The PDK used here is ASAP7 with modified .lib files: the timing, capacitance and power values were changed, while the .lef, .gds and wire RC files are unchanged. All results below are for the modified .lib, and differ from what the original PDK gives.

### src/rtl/elevator_pkg.sv
// rtl/elevator_pkg.sv - shared sizes, controller state codes and scheduler states
package elevator_pkg;

    localparam int NUM_FLOORS = 8;
    localparam int FLOOR_W    = 3;

    localparam logic [2:0] CTRL_IDLE    = 3'b000;
    localparam logic [2:0] CTRL_MOVE_UP = 3'b001;
    localparam logic [2:0] CTRL_MOVE_DN = 3'b010;
    localparam logic [2:0] CTRL_DOOR    = 3'b011;

    typedef enum logic [2:0] {
        S_IDLE   = 3'd0,
        S_PICK   = 3'd1,
        S_ISSUE  = 3'd2,
        S_DEPART = 3'd3,
        S_TRAVEL = 3'd4
    } sched_state_t;

endpackage

### src/rtl/request_scheduler_if.sv
// rtl/request_scheduler_if.sv - scheduler <-> elevator controller destination handshake
interface request_scheduler_if #(
    parameter int FLOOR_W = elevator_pkg::FLOOR_W
);
    logic [FLOOR_W-1:0] current_floor;
    logic [2:0]         ctrl_state;
    logic [FLOOR_W-1:0] dest_floor;
    logic               input_h;

    modport master (
        input  current_floor,
        input  ctrl_state,
        output dest_floor,
        output input_h
    );

    modport slave (
        output current_floor,
        output ctrl_state,
        input  dest_floor,
        input  input_h
    );
endinterface

### src/rtl/floor_picker.sv
// rtl/floor_picker.sv - combinational sweep-order selection of the next destination floor
module floor_picker #(
    parameter int NUM_FLOORS = elevator_pkg::NUM_FLOORS,
    parameter int FLOOR_W    = elevator_pkg::FLOOR_W
) (
    input  logic [NUM_FLOORS-1:0] i_pending,
    input  logic [FLOOR_W-1:0]    i_current_floor,
    input  logic                  i_sweep_up,
    output logic                  o_found,
    output logic [FLOOR_W-1:0]    o_target,
    output logic                  o_new_sweep_up
);
    logic               w_cur_valid;
    logic               w_at_cur;
    logic               w_any_above;
    logic               w_any_below;
    logic [FLOOR_W-1:0] w_lo_above;
    logic [FLOOR_W-1:0] w_hi_below;

    // Descending scan leaves the lowest floor above; ascending scan leaves the highest below.
    always_comb begin
        w_cur_valid = int'(i_current_floor) < NUM_FLOORS;
        w_at_cur    = 1'b0;
        w_any_above = 1'b0;
        w_any_below = 1'b0;
        w_lo_above  = '0;
        w_hi_below  = '0;
        for (int i = NUM_FLOORS - 1; i >= 0; i--) begin
            if (i_pending[i] && (FLOOR_W'(i) > i_current_floor)) begin
                w_any_above = 1'b1;
                w_lo_above  = FLOOR_W'(i);
            end
        end
        for (int i = 0; i < NUM_FLOORS; i++) begin
            if (i_pending[i] && (FLOOR_W'(i) < i_current_floor)) begin
                w_any_below = 1'b1;
                w_hi_below  = FLOOR_W'(i);
            end
            if (i_pending[i] && (FLOOR_W'(i) == i_current_floor)) begin
                w_at_cur = 1'b1;
            end
        end
    end

    always_comb begin
        o_found        = 1'b0;
        o_target       = i_current_floor;
        o_new_sweep_up = i_sweep_up;
        if (w_cur_valid) begin
            if (w_at_cur) begin
                o_found = 1'b1;
            end else if (i_sweep_up) begin
                if (w_any_above) begin
                    o_found  = 1'b1;
                    o_target = w_lo_above;
                end else if (w_any_below) begin
                    o_found        = 1'b1;
                    o_target       = w_hi_below;
                    o_new_sweep_up = 1'b0;
                end
            end else begin
                if (w_any_below) begin
                    o_found  = 1'b1;
                    o_target = w_hi_below;
                end else if (w_any_above) begin
                    o_found        = 1'b1;
                    o_target       = w_lo_above;
                    o_new_sweep_up = 1'b1;
                end
            end
        end
    end
endmodule

### src/rtl/request_scheduler.sv
// rtl/request_scheduler.sv - elevator call latch and destination scheduler FSM
module request_scheduler #(
    parameter int NUM_FLOORS = elevator_pkg::NUM_FLOORS,
    parameter int FLOOR_W    = elevator_pkg::FLOOR_W
) (
    input  logic                  i_clk,
    input  logic                  i_reset,
    input  logic [NUM_FLOORS-1:0] i_call_req,
    output logic [NUM_FLOORS-1:0] o_pending,
    output logic                  o_sweep_up,
    request_scheduler_if.master   bus
);
    import elevator_pkg::*;

    sched_state_t          r_state;
    sched_state_t          w_state_nxt;
    logic [NUM_FLOORS-1:0] r_call_d;
    logic [NUM_FLOORS-1:0] r_pending;
    logic [NUM_FLOORS-1:0] w_set;
    logic [NUM_FLOORS-1:0] w_clr;
    logic [NUM_FLOORS-1:0] w_dest_mask;
    logic [NUM_FLOORS-1:0] w_pending_nxt;
    logic [FLOOR_W-1:0]    r_dest;
    logic                  r_sweep_up;
    logic [1:0]            r_dep_cnt;
    logic                  w_found;
    logic                  w_new_sweep;
    logic [FLOOR_W-1:0]    w_target;
    logic                  w_ctrl_idle;
    logic                  w_others;
    logic                  w_load;
    logic                  w_clr_en;
    logic                  w_input_h;
    logic                  w_cnt_clr;
    logic                  w_cnt_inc;

    assign w_ctrl_idle = (bus.ctrl_state == CTRL_IDLE);

    floor_picker #(
        .NUM_FLOORS (NUM_FLOORS),
        .FLOOR_W    (FLOOR_W)
    ) u_picker (
        .i_pending       (r_pending),
        .i_current_floor (bus.current_floor),
        .i_sweep_up      (r_sweep_up),
        .o_found         (w_found),
        .o_target        (w_target),
        .o_new_sweep_up  (w_new_sweep)
    );

    // A press at the floor where an idle car already stands is served on the spot.
    // The arrival clear is applied after the set so it wins a same-cycle collision.
    always_comb begin
        w_set       = i_call_req & ~r_call_d;
        w_dest_mask = '0;
        for (int i = 0; i < NUM_FLOORS; i++) begin
            if ((FLOOR_W'(i) == bus.current_floor) && w_ctrl_idle && (r_state == S_IDLE)) begin
                w_set[i] = 1'b0;
            end
            if (FLOOR_W'(i) == r_dest) begin
                w_dest_mask[i] = 1'b1;
            end
        end
        w_clr         = w_clr_en ? w_dest_mask : '0;
        w_others      = |(r_pending & ~w_dest_mask);
        w_pending_nxt = (r_pending | w_set) & ~w_clr;
    end

    always_ff @(posedge i_clk) begin
        if (i_reset) begin
            r_state <= S_IDLE;
        end else begin
            r_state <= w_state_nxt;
        end
    end

    always_comb begin
        w_state_nxt = r_state;
        w_load      = 1'b0;
        w_clr_en    = 1'b0;
        w_input_h   = 1'b0;
        w_cnt_clr   = 1'b0;
        w_cnt_inc   = 1'b0;
        case (r_state)
            S_IDLE: begin
                if (|r_pending) w_state_nxt = S_PICK;
            end
            S_PICK: begin
                if (w_found) begin
                    w_load      = 1'b1;
                    w_state_nxt = S_ISSUE;
                end else begin
                    w_state_nxt = S_IDLE;
                end
            end
            S_ISSUE: begin
                if (w_ctrl_idle) begin
                    w_input_h   = 1'b1;
                    w_cnt_clr   = 1'b1;
                    w_state_nxt = S_DEPART;
                end
            end
            S_DEPART: begin
                // Controller never leaving idle means the car was already at the destination.
                if (!w_ctrl_idle) begin
                    w_state_nxt = S_TRAVEL;
                end else if (r_dep_cnt == 2'd2) begin
                    w_clr_en    = 1'b1;
                    w_state_nxt = w_others ? S_PICK : S_IDLE;
                end else begin
                    w_cnt_inc = 1'b1;
                end
            end
            S_TRAVEL: begin
                if (w_ctrl_idle) begin
                    w_clr_en    = 1'b1;
                    w_state_nxt = w_others ? S_PICK : S_IDLE;
                end
            end
            default: w_state_nxt = S_IDLE;
        endcase
    end

    always_ff @(posedge i_clk) begin
        if (i_reset) begin
            r_call_d   <= '0;
            r_pending  <= '0;
            r_dest     <= '0;
            r_sweep_up <= 1'b1;
            r_dep_cnt  <= 2'd0;
        end else begin
            r_call_d  <= i_call_req;
            r_pending <= w_pending_nxt;
            if (w_load) begin
                r_dest     <= w_target;
                r_sweep_up <= w_new_sweep;
            end
            if (w_cnt_clr) begin
                r_dep_cnt <= 2'd0;
            end else if (w_cnt_inc) begin
                r_dep_cnt <= r_dep_cnt + 2'd1;
            end
        end
    end

    assign bus.dest_floor = r_dest;
    assign bus.input_h    = w_input_h;
    assign o_pending      = r_pending;
    assign o_sweep_up     = r_sweep_up;
endmodule
### src/flat_wrapper.sv
// flat-port wrapper written by rule: the top's interface ports become plain ports
module request_scheduler_flat import elevator_pkg::*;
#(
    parameter int NUM_FLOORS = elevator_pkg::NUM_FLOORS,
    parameter int FLOOR_W    = elevator_pkg::FLOOR_W
)
  (i_clk, i_reset, i_call_req, o_pending, o_sweep_up, bus_current_floor, bus_ctrl_state, bus_dest_floor, bus_input_h);
  request_scheduler_if #(.FLOOR_W(FLOOR_W)) bus_i ();
  input  logic i_clk;
  input  logic i_reset;
  input  logic [NUM_FLOORS-1:0] i_call_req;
  output logic [NUM_FLOORS-1:0] o_pending;
  output logic o_sweep_up;
  input wire logic [$bits(bus_i.current_floor)-1:0] bus_current_floor;
  input wire logic [$bits(bus_i.ctrl_state)-1:0] bus_ctrl_state;
  output wire logic [$bits(bus_i.dest_floor)-1:0] bus_dest_floor;
  output wire logic [$bits(bus_i.input_h)-1:0] bus_input_h;
  assign bus_i.current_floor = bus_current_floor;
  assign bus_i.ctrl_state = bus_ctrl_state;
  assign bus_dest_floor = bus_i.dest_floor;
  assign bus_input_h = bus_i.input_h;
  request_scheduler #(.NUM_FLOORS(NUM_FLOORS), .FLOOR_W(FLOOR_W)) u_core (.i_clk(i_clk), .i_reset(i_reset), .i_call_req(i_call_req), .o_pending(o_pending), .o_sweep_up(o_sweep_up), .bus(bus_i));
endmodule
### config.mk
export PLATFORM = asap7
export DESIGN_NAME = request_scheduler_flat
export DESIGN_NICKNAME = d
export VERILOG_FILES = /design/src/rtl/elevator_pkg.sv /design/src/rtl/request_scheduler_if.sv /design/src/rtl/floor_picker.sv /design/src/rtl/request_scheduler.sv /design/src/flat_wrapper.sv
export SDC_FILE = /design/constraint.sdc
export NUM_CORES = 1
export LEC_CHECK = 0
export ABC_AREA = 1
export ABC_CLOCK_PERIOD_IN_PS = 504
export CAP_MARGIN = 20
export CORE_UTILIZATION = 55
export CORNER = TC
export CTS_CLUSTER_DIAMETER = 8
export DETAILED_ROUTE_END_ITERATION = 8
export DONT_BUFFER_PORTS = 1
export GPL_TIMING_DRIVEN = 0
export PLACE_DENSITY_LB_ADDON = 0.15
export SLEW_MARGIN = 20
export SYNTH_ARGS = -nofsm -noshare
export SYNTH_HDL_FRONTEND = slang
export SYNTH_SLANG_ARGS = --single-unit
export TC_NLDM_LIB_FILES = /design/modified/asap7sc7p5t_AO_RVT_TT_nldm_211120.lib /design/modified/asap7sc7p5t_INVBUF_RVT_TT_nldm_220122.lib /design/modified/asap7sc7p5t_OA_RVT_TT_nldm_211120.lib /design/modified/asap7sc7p5t_SIMPLE_RVT_TT_nldm_211120.lib /design/modified/asap7sc7p5t_SEQ_RVT_TT_nldm_220123.lib
export TNS_END_PERCENT = 20
### constraint.sdc
# times in ps, capacitances in fF
create_clock -name i_clk -period 504 [get_ports i_clk]
set_input_delay 25.2 -clock i_clk [delete_from_list [all_inputs] [get_ports i_clk]]
set_output_delay 25.2 -clock i_clk [all_outputs]
set_load 10 [all_outputs]
### asap7_excerpts/config.mk
# Some lines of asap7/config.mk
# A value set with ?= is a default, which the design's own settings replace.
export DONT_USE_CELLS          = *x1p*_ASAP7* *xp*_ASAP7*
export DONT_USE_CELLS          += SDF* ICG*
export IO_PLACER_H             ?= M4
export IO_PLACER_V             ?= M5
export MIN_ROUTING_LAYER       ?= M2
export MIN_CLK_ROUTING_LAYER   ?= M4
export MAX_ROUTING_LAYER       ?= M7
### asap7_excerpts/tech.lef
# Some lines of asap7/lef/asap7_tech_1x_201209.lef
LAYER M2
  TYPE ROUTING ;
  DIRECTION HORIZONTAL ;
  WIDTH 0.018 ;
  PITCH 0.045 0.036 ;
END M2
LAYER M3
  TYPE ROUTING ;
  DIRECTION VERTICAL ;
  PITCH 0.036 ;
  WIDTH 0.018 ;
END M3
LAYER M4
  TYPE ROUTING ;
  DIRECTION HORIZONTAL ;
  PITCH 0.048 ;
  WIDTH 0.024 ;
END M4
LAYER M5
  TYPE ROUTING ;
  DIRECTION VERTICAL ;
  PITCH 0.048 ;
  WIDTH 0.024 ;
END M5
LAYER M6
  TYPE ROUTING ;
  DIRECTION HORIZONTAL ;
  PITCH 0.064 ;
  WIDTH 0.032 ;
END M6
LAYER M7
  TYPE ROUTING ;
  DIRECTION VERTICAL ;
  PITCH 0.064 ;
  WIDTH 0.032 ;
  TYPE ROUTING ;
  DIRECTION VERTICAL ;
END M7
# Some lines of asap7/lef/asap7sc7p5t_28_R_1x_220121a.lef
SITE asap7sc7p5t
  CLASS CORE ;
  SIZE 0.054 BY 0.270 ;
END asap7sc7p5t
### asap7_excerpts/setRC.tcl
# Some lines of asap7/setRC.tcl
# kohm/um and fF/um, for estimates until the routed wires are extracted.
set_layer_rc -layer M2 -resistance 4.62311E-02 -capacitance 1.84542E-01
set_layer_rc -layer M3 -resistance 3.63251E-02 -capacitance 1.53955E-01
set_layer_rc -layer M4 -resistance 2.03083E-02 -capacitance 1.89434E-01
set_layer_rc -layer M5 -resistance 1.93005E-02 -capacitance 1.71593E-01
set_layer_rc -layer M6 -resistance 1.18619E-02 -capacitance 1.76146E-01
set_layer_rc -layer M7 -resistance 1.25311E-02 -capacitance 1.47030E-01
set_wire_rc -signal -resistance 3.23151E-02 -capacitance 1.73323E-01
set_wire_rc -clock -resistance 5.13971E-02 -capacitance 1.44549E-01
### asap7_excerpts/modified/cells.lib
/* modified .lib (not the original values) */
/* An excerpt, not the whole library; the values are the modified ones that the flow read. It holds,
   for a selection of cell families, the type with the most instances after synthesis of the first
   run. Some cells of the worst setup path after synthesis of the first run are included. Some of
   that path's arcs have their delay table, with only the index points near the path's slews and
   loads. The other tables are samples, cut to their first index points. Units and nominal
   conditions, the same in each file, are given once. Other cells, attributes and tables are
   omitted. */
/* /design/modified/asap7sc7p5t_AO_RVT_TT_nldm_211120.lib (modified) */
library (asap7sc7p5t_AO_RVT_TT_nldm_211120) {
  delay_model : table_lookup;
  capacitive_load_unit (1,ff);
  leakage_power_unit : "1pW";
  time_unit : "1ps";
  voltage_unit : "1V";
  nom_voltage : 0.7;
  lu_table_template (delay_template_7x7_x1) {
    variable_1 : input_net_transition;
    variable_2 : total_output_net_capacitance;
  }
  cell (AO21x1_ASAP7_75t_R) {
    area : 0.08748;
    leakage_power () {
      value : 152.88;
    }
    pin (Y) {
      direction : output;
      function : "(A1 * A2) + (B)";
      max_capacitance : 46.08;
    }
    pin (A1) {
      direction : input;
      capacitance : 0.561585;
    }
    pin (A2) {
      direction : input;
      capacitance : 0.57572;
    }
    pin (B) {
      direction : input;
      capacitance : 0.576444;
    }
  }
  cell (AOI21x1_ASAP7_75t_R) {
    area : 0.11664;
    pin (Y) {
      direction : output;
      function : "(!A1 * !B) + (!A2 * !B)";
      max_capacitance : 23.04;
      timing () {
        related_pin : "A1";
        timing_sense : negative_unate;
        timing_type : combinational;
        cell_fall (delay_template_7x7_x1) {
          index_1 ("40, 80, 160, 320");
          index_2 ("1.44, 2.88");
          values ( \
            "20.545, 26.5598", \
            "26.7613, 34.6476", \
            "34.7744, 45.4057", \
            "44.8612, 59.3548" \
          );
        }
      }
    }
    pin (A1) {
      direction : input;
      capacitance : 1.12365;
    }
    pin (A2) {
      direction : input;
      capacitance : 0.972922;
    }
    pin (B) {
      direction : input;
      capacitance : 1.14571;
    }
  }
}
/* /design/modified/asap7sc7p5t_INVBUF_RVT_TT_nldm_220122.lib (modified) */
library (asap7sc7p5t_INVBUF_RVT_TT_nldm_211120) {
  lu_table_template (delay_template_7x7_x1) {
    variable_1 : input_net_transition;
    variable_2 : total_output_net_capacitance;
  }
  cell (BUFx6f_ASAP7_75t_R) {
    area : 0.1458;
    leakage_power () {
      value : 748.968;
    }
    pin (Y) {
      direction : output;
      function : "A";
      max_capacitance : 184.32;
      timing () {
        related_pin : "A";
        timing_sense : positive_unate;
        timing_type : combinational;
        cell_rise (delay_template_7x7_x1) {
          index_1 ("5, 10, 20");
          index_2 ("2.88, 5.76");
          values ( \
            "15.2765, 17.7948", \
            "17.0767, 19.5899", \
            "20.5145, 23.0175" \
          );
        }
      }
    }
    pin (A) {
      direction : input;
      capacitance : 1.01041;
    }
  }
  cell (INVx1_ASAP7_75t_R) {
    area : 0.04374;
    leakage_power () {
      value : 78.7846;
    }
    pin (Y) {
      direction : output;
      function : "!A";
      max_capacitance : 46.08;
      timing () {
        related_pin : "A";
        timing_sense : negative_unate;
        timing_type : combinational;
        cell_rise (delay_template_7x7_x1) {
          index_1 ("20, 40");
          index_2 ("11.52, 23.04, 46.08");
          values ( \
            "51.7393, 94.4756, 179.682", \
            "58.7622, 101.33, 186.864" \
          );
        }
      }
    }
    pin (A) {
      direction : input;
      capacitance : 0.694319;
    }
  }
}
/* /design/modified/asap7sc7p5t_OA_RVT_TT_nldm_211120.lib (modified) */
library (asap7sc7p5t_OA_RVT_TT_nldm_211120) {
  lu_table_template (delay_template_7x7_x1) {
    variable_1 : input_net_transition;
    variable_2 : total_output_net_capacitance;
  }
  cell (OAI21x1_ASAP7_75t_R) {
    area : 0.11664;
    leakage_power () {
      value : 253.554;
    }
    pin (Y) {
      direction : output;
      function : "(!A1 * !A2) + (!B)";
      max_capacitance : 46.08;
      timing () {
        related_pin : "A1";
        timing_sense : negative_unate;
        timing_type : combinational;
        cell_fall (delay_template_7x7_x1) {
          index_1 ("10, 20");
          index_2 ("1.44, 2.88");
          values ( \
            "11.4971, 15.9045", \
            "13.6473, 18.354" \
          );
        }
      }
    }
    pin (A1) {
      direction : input;
      capacitance : 1.1569;
    }
    pin (A2) {
      direction : input;
      capacitance : 0.990597;
    }
    pin (B) {
      direction : input;
      capacitance : 1.30072;
    }
  }
}
/* /design/modified/asap7sc7p5t_SIMPLE_RVT_TT_nldm_211120.lib (modified) */
library (asap7sc7p5t_SIMPLE_RVT_TT_nldm_211120) {
  lu_table_template (delay_template_7x7_x1) {
    variable_1 : input_net_transition;
    variable_2 : total_output_net_capacitance;
  }
  power_lut_template (power_template_7x7_x1) {
    variable_1 : input_transition_time;
    variable_2 : total_output_net_capacitance;
  }
  cell (AND2x2_ASAP7_75t_R) {
    area : 0.08748;
    leakage_power () {
      value : 223.181;
    }
    pin (Y) {
      direction : output;
      function : "(A * B)";
      max_capacitance : 92.16;
      timing () {
        related_pin : "A";
        timing_sense : positive_unate;
        timing_type : combinational;
        cell_rise (delay_template_7x7_x1) {
          index_1 ("5, 10");
          index_2 ("1.44, 2.88");
          values ( \
            "18.2481, 21.613", \
            "19.3856, 22.7404" \
          );
        }
      }
    }
    pin (A) {
      direction : input;
      capacitance : 0.517159;
    }
    pin (B) {
      direction : input;
      capacitance : 0.563165;
    }
  }
  cell (NAND2x1_ASAP7_75t_R) {
    area : 0.08748;
    leakage_power () {
      value : 90.3231;
    }
    pin (Y) {
      direction : output;
      function : "(!A) + (!B)";
      max_capacitance : 46.08;
      internal_power () {
        related_pin : "B";
        rise_power (power_template_7x7_x1) {
          index_1 ("5, 10, 20");
          index_2 ("0.72, 1.44, 2.88");
          values ( \
            "0.211346, 0.219753, 0.226562", \
            "0.203031, 0.209618, 0.217237", \
            "0.194806, 0.199818, 0.20741" \
          );
        }
      }
    }
    pin (A) {
      direction : input;
      capacitance : 0.81195;
    }
    pin (B) {
      direction : input;
      capacitance : 0.812071;
    }
  }
  cell (NAND2x2_ASAP7_75t_R) {
    area : 0.1458;
    pin (Y) {
      direction : output;
      function : "(!A) + (!B)";
      max_capacitance : 92.16;
      timing () {
        related_pin : "A";
        timing_sense : negative_unate;
        timing_type : combinational;
        cell_rise (delay_template_7x7_x1) {
          index_1 ("40, 80");
          index_2 ("1.44, 2.88, 5.76");
          values ( \
            "16.7404, 19.9739, 25.348", \
            "22.8334, 27.3982, 34.6386" \
          );
        }
      }
    }
    pin (A) {
      direction : input;
      capacitance : 1.57608;
    }
    pin (B) {
      direction : input;
      capacitance : 1.67241;
    }
  }
  cell (NOR2x1_ASAP7_75t_R) {
    area : 0.08748;
    leakage_power () {
      value : 103.399;
    }
    pin (Y) {
      direction : output;
      function : "(!A * !B)";
      max_capacitance : 46.08;
    }
    pin (A) {
      direction : input;
      capacitance : 0.831129;
    }
    pin (B) {
      direction : input;
      capacitance : 0.844259;
    }
  }
  cell (NOR2x2_ASAP7_75t_R) {
    area : 0.1458;
    pin (Y) {
      direction : output;
      function : "(!A * !B)";
      max_capacitance : 92.16;
      timing () {
        related_pin : "B";
        timing_sense : negative_unate;
        timing_type : combinational;
        cell_rise (delay_template_7x7_x1) {
          index_1 ("20, 40");
          index_2 ("1.44, 2.88, 5.76");
          values ( \
            "13.2982, 17.1307, 23.3128", \
            "16.9303, 21.9304, 29.9054" \
          );
        }
      }
    }
    pin (A) {
      direction : input;
      capacitance : 1.60256;
    }
    pin (B) {
      direction : input;
      capacitance : 1.70219;
    }
  }
  cell (OR3x1_ASAP7_75t_R) {
    area : 0.08748;
    leakage_power () {
      value : 94.835;
    }
    pin (Y) {
      direction : output;
      function : "(A) + (B) + (C)";
      max_capacitance : 46.08;
      timing () {
        related_pin : "A";
        timing_sense : positive_unate;
        timing_type : combinational;
        cell_rise (delay_template_7x7_x1) {
          index_1 ("5, 10");
          index_2 ("0.72, 1.44");
          values ( \
            "8.24891, 10.1463", \
            "9.28785, 11.1816" \
          );
        }
      }
      internal_power () {
        related_pin : "C";
        rise_power (power_template_7x7_x1) {
          index_1 ("5, 10, 20");
          index_2 ("0.72, 1.44");
          values ( \
            "0.0753468, 0.0784992", \
            "0.0725687, 0.0756626", \
            "0.0696772, 0.0720963" \
          );
        }
      }
    }
    pin (A) {
      direction : input;
      capacitance : 0.591509;
    }
    pin (B) {
      direction : input;
      capacitance : 0.553062;
    }
    pin (C) {
      direction : input;
      capacitance : 0.553348;
    }
  }
}
/* /design/modified/asap7sc7p5t_SEQ_RVT_TT_nldm_220123.lib (modified) */
library (asap7sc7p5t_SEQ_RVT_TT_nldm_220123) {
  lu_table_template (delay_template_7x7) {
    variable_1 : input_net_transition;
    variable_2 : total_output_net_capacitance;
  }
  power_lut_template (passive_power_template_7x1) {
    variable_1 : input_transition_time;
  }
  cell (DFFHQNx1_ASAP7_75t_R) {
    area : 0.2916;
    leakage_power () {
      value : 307.848;
    }
    pin (QN) {
      direction : output;
      function : "IQN";
      max_capacitance : 46.08;
      timing () {
        related_pin : "CLK";
        timing_sense : non_unate;
        timing_type : rising_edge;
        cell_fall (delay_template_7x7) {
          index_1 ("5, 10, 20");
          index_2 ("2.88, 5.76");
          values ( \
            "42.4403, 51.3873", \
            "43.6918, 52.6391", \
            "46.0471, 54.9966" \
          );
        }
      }
    }
    pin (CLK) {
      direction : input;
      capacitance : 0.450999;
      internal_power () {
        when : "(!D * !QN)";
        fall_power (passive_power_template_7x1) {
          index_1 ("5, 10");
          values ( \
            "0.45907, 0.456324" \
          );
        }
      }
    }
    pin (D) {
      direction : input;
      capacitance : 0.530881;
    }
    ff (IQN,IQNN) {
      clocked_on : "CLK";
      next_state : "!D";
    }
  }
}
The following results are with the modified .lib, not the original.
# Use of the excerpt's cells after synthesis of the first run
# synth_cell_usage
cell_type	count	total_area_um2
NAND2x1	72	6.299
INVx1	44	1.925
OR3x1	27	2.362
DFFHQNx1	25	7.290
AND2x2	11	0.962
AO21x1	10	0.875
NOR2x1	10	0.875
AOI21x1	9	1.050
NAND2x2	8	1.166
OAI21x1	8	0.933
NOR2x2	4	0.583
BUFx6f	3	0.437
other types (17)	49	5.847
total	280	30.603

# Worst setup path after synthesis of the first run, arc by arc
# Ideal clock, no wire load.
# synth_path_start
kind	register to register
launch_clk_at_ps	0.0
# synth_arcs
cell_type	pins	edge_in_out	input_transition_ps	fanout	output_load_fF	arc_delay_ps
DFFHQNx1	CLK -> QN	rise -> fall	0.0	5	3.54	43.2
INVx1	A -> Y	fall -> rise	28.2	3	11.92	56.1
AOI21x1	A1 -> Y	rise -> fall	100.0	2	2.58	35.5
NAND2x2	A -> Y	fall -> rise	42.0	3	3.78	22.1
NOR2x2	B -> Y	rise -> fall	24.0	3	3.19	17.7
NAND3x2	C -> Y	fall -> rise	21.3	3	3.79	20.0
NAND2x2	B -> Y	rise -> fall	24.6	5	4.10	12.9
NAND2x1	B -> Y	fall -> rise	16.2	1	1.16	11.1
OAI21x1	A1 -> Y	rise -> fall	14.8	1	1.70	13.3
NOR2x2	B -> Y	fall -> rise	24.6	1	0.53	11.5
# synth_path_end
arrival_ps	243.5
t_required_ps	489.3
setup_slack_ps	245.8

The following results are with the modified .lib, not the original.
==> load_flow_metrics.sql, run 1 <==
INSERT INTO impl_metrics (metric_group, metric, value, unit) VALUES
('timing', 'minimum_clock_period_after_layout', '277', 'ps'),
('grt', 'largest_net_degree_at_the_start_of_global_routing', '14', ''),
('power_and_ir_drop', 'power.static_leakage', '33.7', 'nW'),
('yosys', 'post_synth_top_area_cell', 'DFFHQNx1_ASAP7_75t_R', ''),
('timing', 'max-slew-margin-rel', '60.9', '%'),
('timing', 'tns', '0', 'ps'),
('timing', 'fmax', '3610', 'MHz'),
('grt', 'grt.m4_usage', '2.59', '%'),
('timing', 'fin_hold_ws', '1.56', 'ps'),
('floorplan', 'die_width', '9.46', 'µm'),
('timing', 'worst_pin_slew', '125', 'ps'),
('cts', 'tritoncts', 'done', ''),
('floorplan', 'pin_count', '29', ''),
('cts', 'clk_path_buf_depth', '2', ''),
('drt', 'wire_per_inst', '1.50', 'µm'),
('timing', 'grt_setup_unrepaired', 'no', ''),
('cts', 'cts_hold_buffers', '16', ''),
('worst_setup_path', 'crit_path_capture_type', 'flip-flop', ''),
('timing', 'slew_violations', '0', ''),
('final_layout', 'antenna-diode-count', '0', ''),
('yosys', 'synth_seq_cells', '25', ''),
('yosys', 'yosys.area_share.xor_xnor', '0', '%'),
('yosys', 'synthesized_area_fraction_occupied_by_and_or_nand_nor_cells', '53.9', '%'),
('worst_setup_path', 'setup.worst_path.class', 'reg2reg', ''),
('final_layout', 'area.sequential', '7.29', 'µm²'),
('yosys', 'netlist_top_cells_count', '72 x NAND2x1_ASAP7_75t_R, 44 x INVx1_ASAP7_75t_R, 27 x OR3x1_ASAP7_75t_R', ''),
('power_and_ir_drop', 'pwr_density_cell', '5920', 'nW/µm²'),
('power_and_ir_drop', 'p_total', '0.000199', 'W'),
('yosys', 'most_frequent_cell_after_synthesis', 'NAND2x1_ASAP7_75t_R', ''),
('outcome', 'outcome', 'completed', ''),
('cts', 'cts_num_sinks', '25', ''),
('cts', 'clock_tree.root_cell', 'BUFx2_ASAP7_75t_R', ''),
('worst_setup_path', 'worstPathRequired', '546', 'ps'),
('yosys', 'yosysSeqAreaShare', '23.8', '%'),
('drt', 'routed-via-count', '2144', ''),
('grt', 'grt_use_m2', '16.6', '%'),
('drt', 'drcViolationCount', '0', ''),
('floorplan', 'fp-row-count', '27', ''),
('cts', 'number_of_buffers_inserted_by_post_cts_setup_repair', '0', ''),
('cts', 'insertion_delay', '52', 'ps'),
('yosys', 'number_of_cells_produced_by_synthesis', '280', ''),
('timing', 'final-hold-violation-count', '0', ''),
('grt', 'first_global_vias', '2038', ''),
('grt', 'm3_grt_util', '15.7', '%'),
('cts', 'clk_pin_slew_worst_paths', '43', 'ps'),
('worst_setup_path', 'setup.worst_path.start_class', 'flip-flop', ''),
('final_layout', 'flow.area_growth_from_synthesis', '10.0', '%'),
('yosys', 'synth_area', '30.6', 'µm²'),
('yosys', 'syn_area_per_cell', '0.109', 'µm²'),
('final_layout', 'multi_input_area', '20.5', 'µm²'),
('placement', 'dpl.hpwl', '441', 'µm'),
('cts', 'cts_buffers', '3', ''),
('drt', 'ant_nets', '0', ''),
('drt', 'routed_wl', '530', 'µm'),
('floorplan', 'design.core.area', '53.9', 'µm²'),
('yosys', 'synthArstFlopShare', '0', '%'),
('final_layout', 'finish.net_count', '317', ''),
('grt', 'grt-busiest-layer', 'M2', ''),
('yosys', 'synth_top_flop_cell', 'DFFHQNx1_ASAP7_75t_R', ''),
('yosys', 'synth_nets', '296', ''),
('yosys', 'ys_warn_count', '1', ''),
('drt', 'drt_pass1_iterations', '3', ''),
('final_layout', 'nFillCells', '340', ''),
('yosys', 'synth_cell_types', '29', ''),
('power_and_ir_drop', 'vdd_ir_max', '0.00144', 'V'),
('timing', 'finalSetupViolations', '0', ''),
('worst_setup_path', 'signal_arrival_time_at_the_worst_endpoint', '320', 'ps'),
('hold_path', 'worstHoldPathType', 'in2reg', ''),
('drt', 'drt-initial-drc-count', '45', ''),
('yosys', 'main_combinational_cell_family_by_area_after_synthesis', 'simple AND/OR/NAND/NOR gates', ''),
('final_layout', 'final_layout_size_suffix_gt1_share', '25.0', '%');
[where the power goes]
part           switching (W)  leakage, nW  internal (W)
Sequential        0.00000974         7.56     0.0000556
Combinational      0.0000708         25.6     0.0000390
Clock              0.0000169        0.593    0.00000726
Total              0.0000974         33.7      0.000102
[metrics by stage]
stage / std cells / setup WS, ps / area [µm²] / util [%]
finish: 354 / 227 / 33.7 / 62.4
CTS: 354 / 225 / 33.7 / 62.4
global placement: 334 / 227 / 32.2 / 59.7
floorplan: 280 / 246 / 30.6 / -
detailed placement: 334 / 226 / 32.2 / 59.7
global route: 354 / 216 / 33.7 / 62.4
[critical path, cell delays in order (launching register included)]
cell	delay, ps
DFFHQNx1_ASAP7_75t_R	56
INVx1_ASAP7_75t_R	59
AOI21x1_ASAP7_75t_R	37
NAND2x2_ASAP7_75t_R	23
NOR2x2_ASAP7_75t_R	19
NAND3x2_ASAP7_75t_R	21
NAND2x2_ASAP7_75t_R	14
NAND2x1_ASAP7_75t_R	12
OAI21x1_ASAP7_75t_R	14
NOR2x2_ASAP7_75t_R	12
[metal layers]
layer,vias up,wire (µm)
M1,920,-
M2,1112,214
M3,88,251
M4,24,43
M5,0,21
M6,0,0
M7,-,0
[layout by cell type (no fill, tap or decap), drive strengths merged]
cell and instances:
OA211 3, OAI21 8, OR3 28, OA21 5, NAND3 11, OR2 10
AO21 10, AND4 2, INV 48, NOR2 14, AND3 4, AOI21 9
OA22 1, OR4 3, BUF 25, DFFHQN 25, AOI211 1, NAND2 80
NOR3 1, AND2 12
[logic make-up after synthesis]
group,after synthesis
flip-flops,25
AO/OA/AOI/OAI,37
buffers and inverters,53
AND/OR/NAND/NOR,165
[area by class of cell]
cell class,count,share of cell area [%]
buffer,5,1.73
tap,54,4.68
timing repair buffer,16,3.46
sequential,25,21.7
clock buffer,4,0.953
multi-input combinational,202,61.0
inverter,48,6.50
[flip-flops by register name, summed over array words and instances, names as in the netlist]
name,cells
u_core.r_state,3
u_core.o_pending,8
u_core.r_dep_cnt,2
u_core.bus.dest_floor,3
u_core.o_sweep_up,1
u_core.r_call_d,8
[final timing paths]
check                                                     from  slack (ps)  cells after the start                             end
worst max-delay path            u_core.o_pending[2]$_SDFF_PP0_         227                      9  u_core.r_state[1]$_SDFFE_PP0P_
worst min-delay path                                   i_reset           2                      2  u_core.r_state[2]$_SDFFE_PP0P_
worst max register to register  u_core.o_pending[2]$_SDFF_PP0_         227                      9  u_core.r_state[1]$_SDFFE_PP0P_
worst min register to register  u_core.o_sweep_up$_SDFFE_PP1P_          63                      2  u_core.o_sweep_up$_SDFFE_PP1P_
No activity file was read; power rests on OpenSTA's default activity.
==> run 2, diff against run 1 <==
--- a/config.mk
+++ b/config.mk
@@ -6,7 +6,7 @@
 export NUM_CORES = 1
 export LEC_CHECK = 0
 export ABC_AREA = 1
-export ABC_CLOCK_PERIOD_IN_PS = 504
+export ABC_CLOCK_PERIOD_IN_PS = 260
 export CAP_MARGIN = 20
 export CORE_UTILIZATION = 55
 export CORNER = TC
==> constraint.sdc (replaced) <==
# times in ps, capacitances in fF
create_clock -name i_clk -period 260 [get_ports i_clk]
set_input_delay 13 -clock i_clk [delete_from_list [all_inputs] [get_ports i_clk]]
set_output_delay 13 -clock i_clk [all_outputs]
set_load 10 [all_outputs]
The following results are with the modified .lib, not the original.
==> run 2 against run 1 <==
Non-clock buffer count rose by 12. Global-route usage increased by 0.11 points. Register-to-register slack worse by 220 ps. Critical path depth is 1 higher. Setup slack got worse by 220 ps. First-iteration DRC count is the same. Utilization up 1.8 points. Count of clock-buffer cells in the layout did not move. Die area stayed put. Sequential cell count unchanged. Clock skew is essentially flat. Highest routed layer unchanged.
==> load_flow_metrics.sql, run 2 (synthesis gave the netlist of run 1 again) <==
INSERT INTO impl_metrics (metric_group, metric, value, unit) VALUES
('grt', 'first_global_vias', '2087', ''),
('drt', 'routed-via-count', '2201', ''),
('worst_setup_path', 'crit_path_capture_type', 'flip-flop', ''),
('drt', 'drcViolationCount', '0', ''),
('cts', 'cts_num_sinks', '25', ''),
('cts', 'cts_buffers', '3', ''),
('floorplan', 'design.core.area', '53.9', 'µm²'),
('cts', 'cts.htree.levels', '1', ''),
('drt', 'dr_wl_m4', '40', 'µm'),
('timing', 'finalSetupViolations', '0', ''),
('drt', 'drt_pass1_iterations', '3', ''),
('drt', 'detailroute.wirelength.m3', '255', 'µm'),
('worst_setup_path', 'cp_cell_sequence', 'INVx1 -> NAND2x1 -> NAND2x1 -> OR2x2 -> NOR2x2 -> NAND2x1 -> OR3x1 -> NAND2x2 -> OAI21x1 -> NOR2x2', ''),
('worst_setup_path', 'max_stage_delay', '49', 'ps'),
('final_layout', 'nFillCells', '325', ''),
('floorplan', 'initial_standard_cell_utilization_of_the_core', '56.7', '%'),
('cts', 'tritoncts', 'done', ''),
('cts', 'clock_tree.root_cell', 'BUFx2_ASAP7_75t_R', ''),
('grt', 'first_pass_grt_wire_length', '884', 'µm'),
('timing', 'max-slew-margin-rel', '61.0', '%'),
('worst_setup_path', 'worstPathRequired', '306', 'ps'),
('drt', 'ant_nets', '0', ''),
('timing', 'fmax', '4020', 'MHz'),
('placement', 'dpl.hpwl', '441', 'µm'),
('placement', 'gpl.final_weighted_congestion', '0.507', ''),
('timing', 'skew', '5.65', 'ps'),
('cts', 'clk_path_buf_depth', '2', ''),
('timing', 'grt_setup_unrepaired', 'no', ''),
('cts', 'number_of_buffers_inserted_by_post_cts_setup_repair', '0', ''),
('floorplan', 'fp-row-count', '27', ''),
('placement', 'place_inst', '334', ''),
('final_layout', 'antenna-diode-count', '0', ''),
('grt', 'globalRouteTotalUtil', '7.79', '%'),
('power_and_ir_drop', 'pwr_density_cell', '11300', 'nW/µm²'),
('floorplan', 'die_width', '9.46', 'µm'),
('timing', 'setup_ws', '11.2', 'ps'),
('floorplan', 'dieHeight', '9.46', 'µm'),
('power_and_ir_drop', 'power.static_leakage', '35.5', 'nW'),
('timing', 'slew_violations', '0', ''),
('power_and_ir_drop', 'vdd_ir_max', '0.00278', 'V'),
('drt', 'viasPerCell', '6.01', ''),
('cts', 'insertion_delay', '52', 'ps'),
('drt', 'm2Wirelength', '219', 'µm'),
('final_layout', 'layout.cells.non_filler', '366', ''),
('final_layout', 'final_util', '64.2', '%'),
('floorplan', 'pin_count', '29', ''),
('final_layout', 'finish.net_count', '329', ''),
('final_layout', 'layout.cells.most_common', 'NAND2x1_ASAP7_75t_R', ''),
('worst_setup_path', 'setup.worst_path.start_class', 'flip-flop', ''),
('grt', 'global_route.overflow_total', '0', ''),
('worst_setup_path', 'slowest_stage_cell_cp', 'INVx1_ASAP7_75t_R', ''),
('outcome', 'outcome', 'completed', ''),
('flow_run', 'drv.max_cap_violation_count', '0', ''),
('timing', 'final-hold-violation-count', '0', ''),
('timing', 'final_min_period_over_clock_period', '95.7', '%'),
('timing', 'tns', '0', 'ps'),
('drt', 'drt-initial-drc-count', '45', ''),
('final_layout', 'final_layout_size_suffix_gt1_share', '29.5', '%'),
('timing', 'minimum_clock_period_after_layout', '249', 'ps'),
('worst_setup_path', 'setup.worst_path.class', 'reg2reg', ''),
('placement', 'io_buffer_count', '0', ''),
('placement', 'dp_worst_setup_slack', '-17.6', 'ps'),
('grt', 'largest_net_degree_at_the_start_of_global_routing', '14', ''),
('worst_setup_path', 'critical_path.max_fanout', '4', ''),
('worst_setup_path', 'cpMostUsedCell', 'NAND2x1_ASAP7_75t_R', ''),
('drt', 'routed_wl', '537', 'µm'),
('hold_path', 'worstHoldPathType', 'in2reg', ''),
('worst_setup_path', 'signal_arrival_time_at_the_worst_endpoint', '294', 'ps'),
('final_layout', 'mostFrequentLayoutCells', '72 x NAND2x1_ASAP7_75t_R, 39 x INVx1_ASAP7_75t_R, 33 x BUFx2_ASAP7_75t_R', ''),
('floorplan', 'dieArea', '89.5', 'µm²'),
('cts', 'clk_pin_slew_worst_paths', '43', 'ps'),
('timing', 'worst_pin_slew', '125', 'ps'),
('final_layout', 'flow.area_growth_from_synthesis', '13.1', '%'),
('drt', 'wire_per_inst', '1.47', 'µm');
-- run 2: cell count changes in the layout (fill, tap and decap cells not counted), sizes merged --
cell	before	now
BUF	25	37
-- run 2: critical path, delay by kind of cell, from the launching register on --
kind / cells / cell delay [ps]
and+or+nand+nor: 8 / 128
buffers and inverters: 1 / 49
DFF: 1 / 49
AOI/OAI and AO/OA: 1 / 15
-- run 2: where the power goes --
part	internal [W]	leakage, nW	switching (W)
registers	0.000108	7.56	0.0000192
logic	0.0000774	27.4	0.000139
clock network	0.0000141	0.593	0.0000324
-- run 2: repair_timing --
action                                  CTS  global route
pin swaps                                 0             0
endpoints found under the setup margin    6             3
hold buffers                             28             0
cloned                                    0             0
gates resized for setup                   3             2
endpoints found under the hold margin    20             0
-- run 2: worst paths after layout --
kind	end	from	slack [ps]	cells past startpoint
setup reg to reg	u_core.r_state[1]$_SDFFE_PP0P_	u_core.o_pending[7]$_SDFF_PP0_	11	10
setup / recovery	u_core.r_state[1]$_SDFFE_PP0P_	u_core.o_pending[7]$_SDFF_PP0_	11	10
hold / removal	u_core.r_state[0]$_SDFFE_PP0P_	bus_ctrl_state[0]	4	4
hold reg to reg	u_core.o_sweep_up$_SDFFE_PP1P_	u_core.o_sweep_up$_SDFFE_PP1P_	63	2
-- run 2: final cells by class --
class                   instances  area, µm²  share of cell area (%)
clock buffers                   4      0.321                   0.927
well taps                      54       1.57                    4.55
flip-flops and latches         25       7.29                    21.1
plain buffers                   5      0.583                    1.68
multi-input cells             202       20.5                    59.4
inverters                      48       2.26                    6.53
repair buffers                 28       2.04                    5.90
-- run 2: metrics by stage --
step           instance area, µm²  total power (W)  hold slack, ps
4_1_cts                      34.6         0.000391            3.52
5_1_grt                      34.6         0.000405            5.74
3_5_place_dp                 32.2         0.000341            21.6
2_1_floorplan                30.6         0.000323            21.3
6_report                     34.6         0.000389            4.47
3_3_place_gp                 32.2         0.000340            21.5
-- run 2: routing by layer --
| layer | track usage [%] | part of all wire, % | vias to the layer above |
|---|---|---|---|
| M6 | 0 | 0 | 0 |
| M3 | 15.8 | 47 | 77 |
| M5 | 2.37 | 3.9 | 0 |
| M2 | 17.0 | 41 | 1156 |
| M7 | 0 | 0 | - |
| M1 | - | - | 944 |
| M4 | 2.54 | 7.4 | 24 |
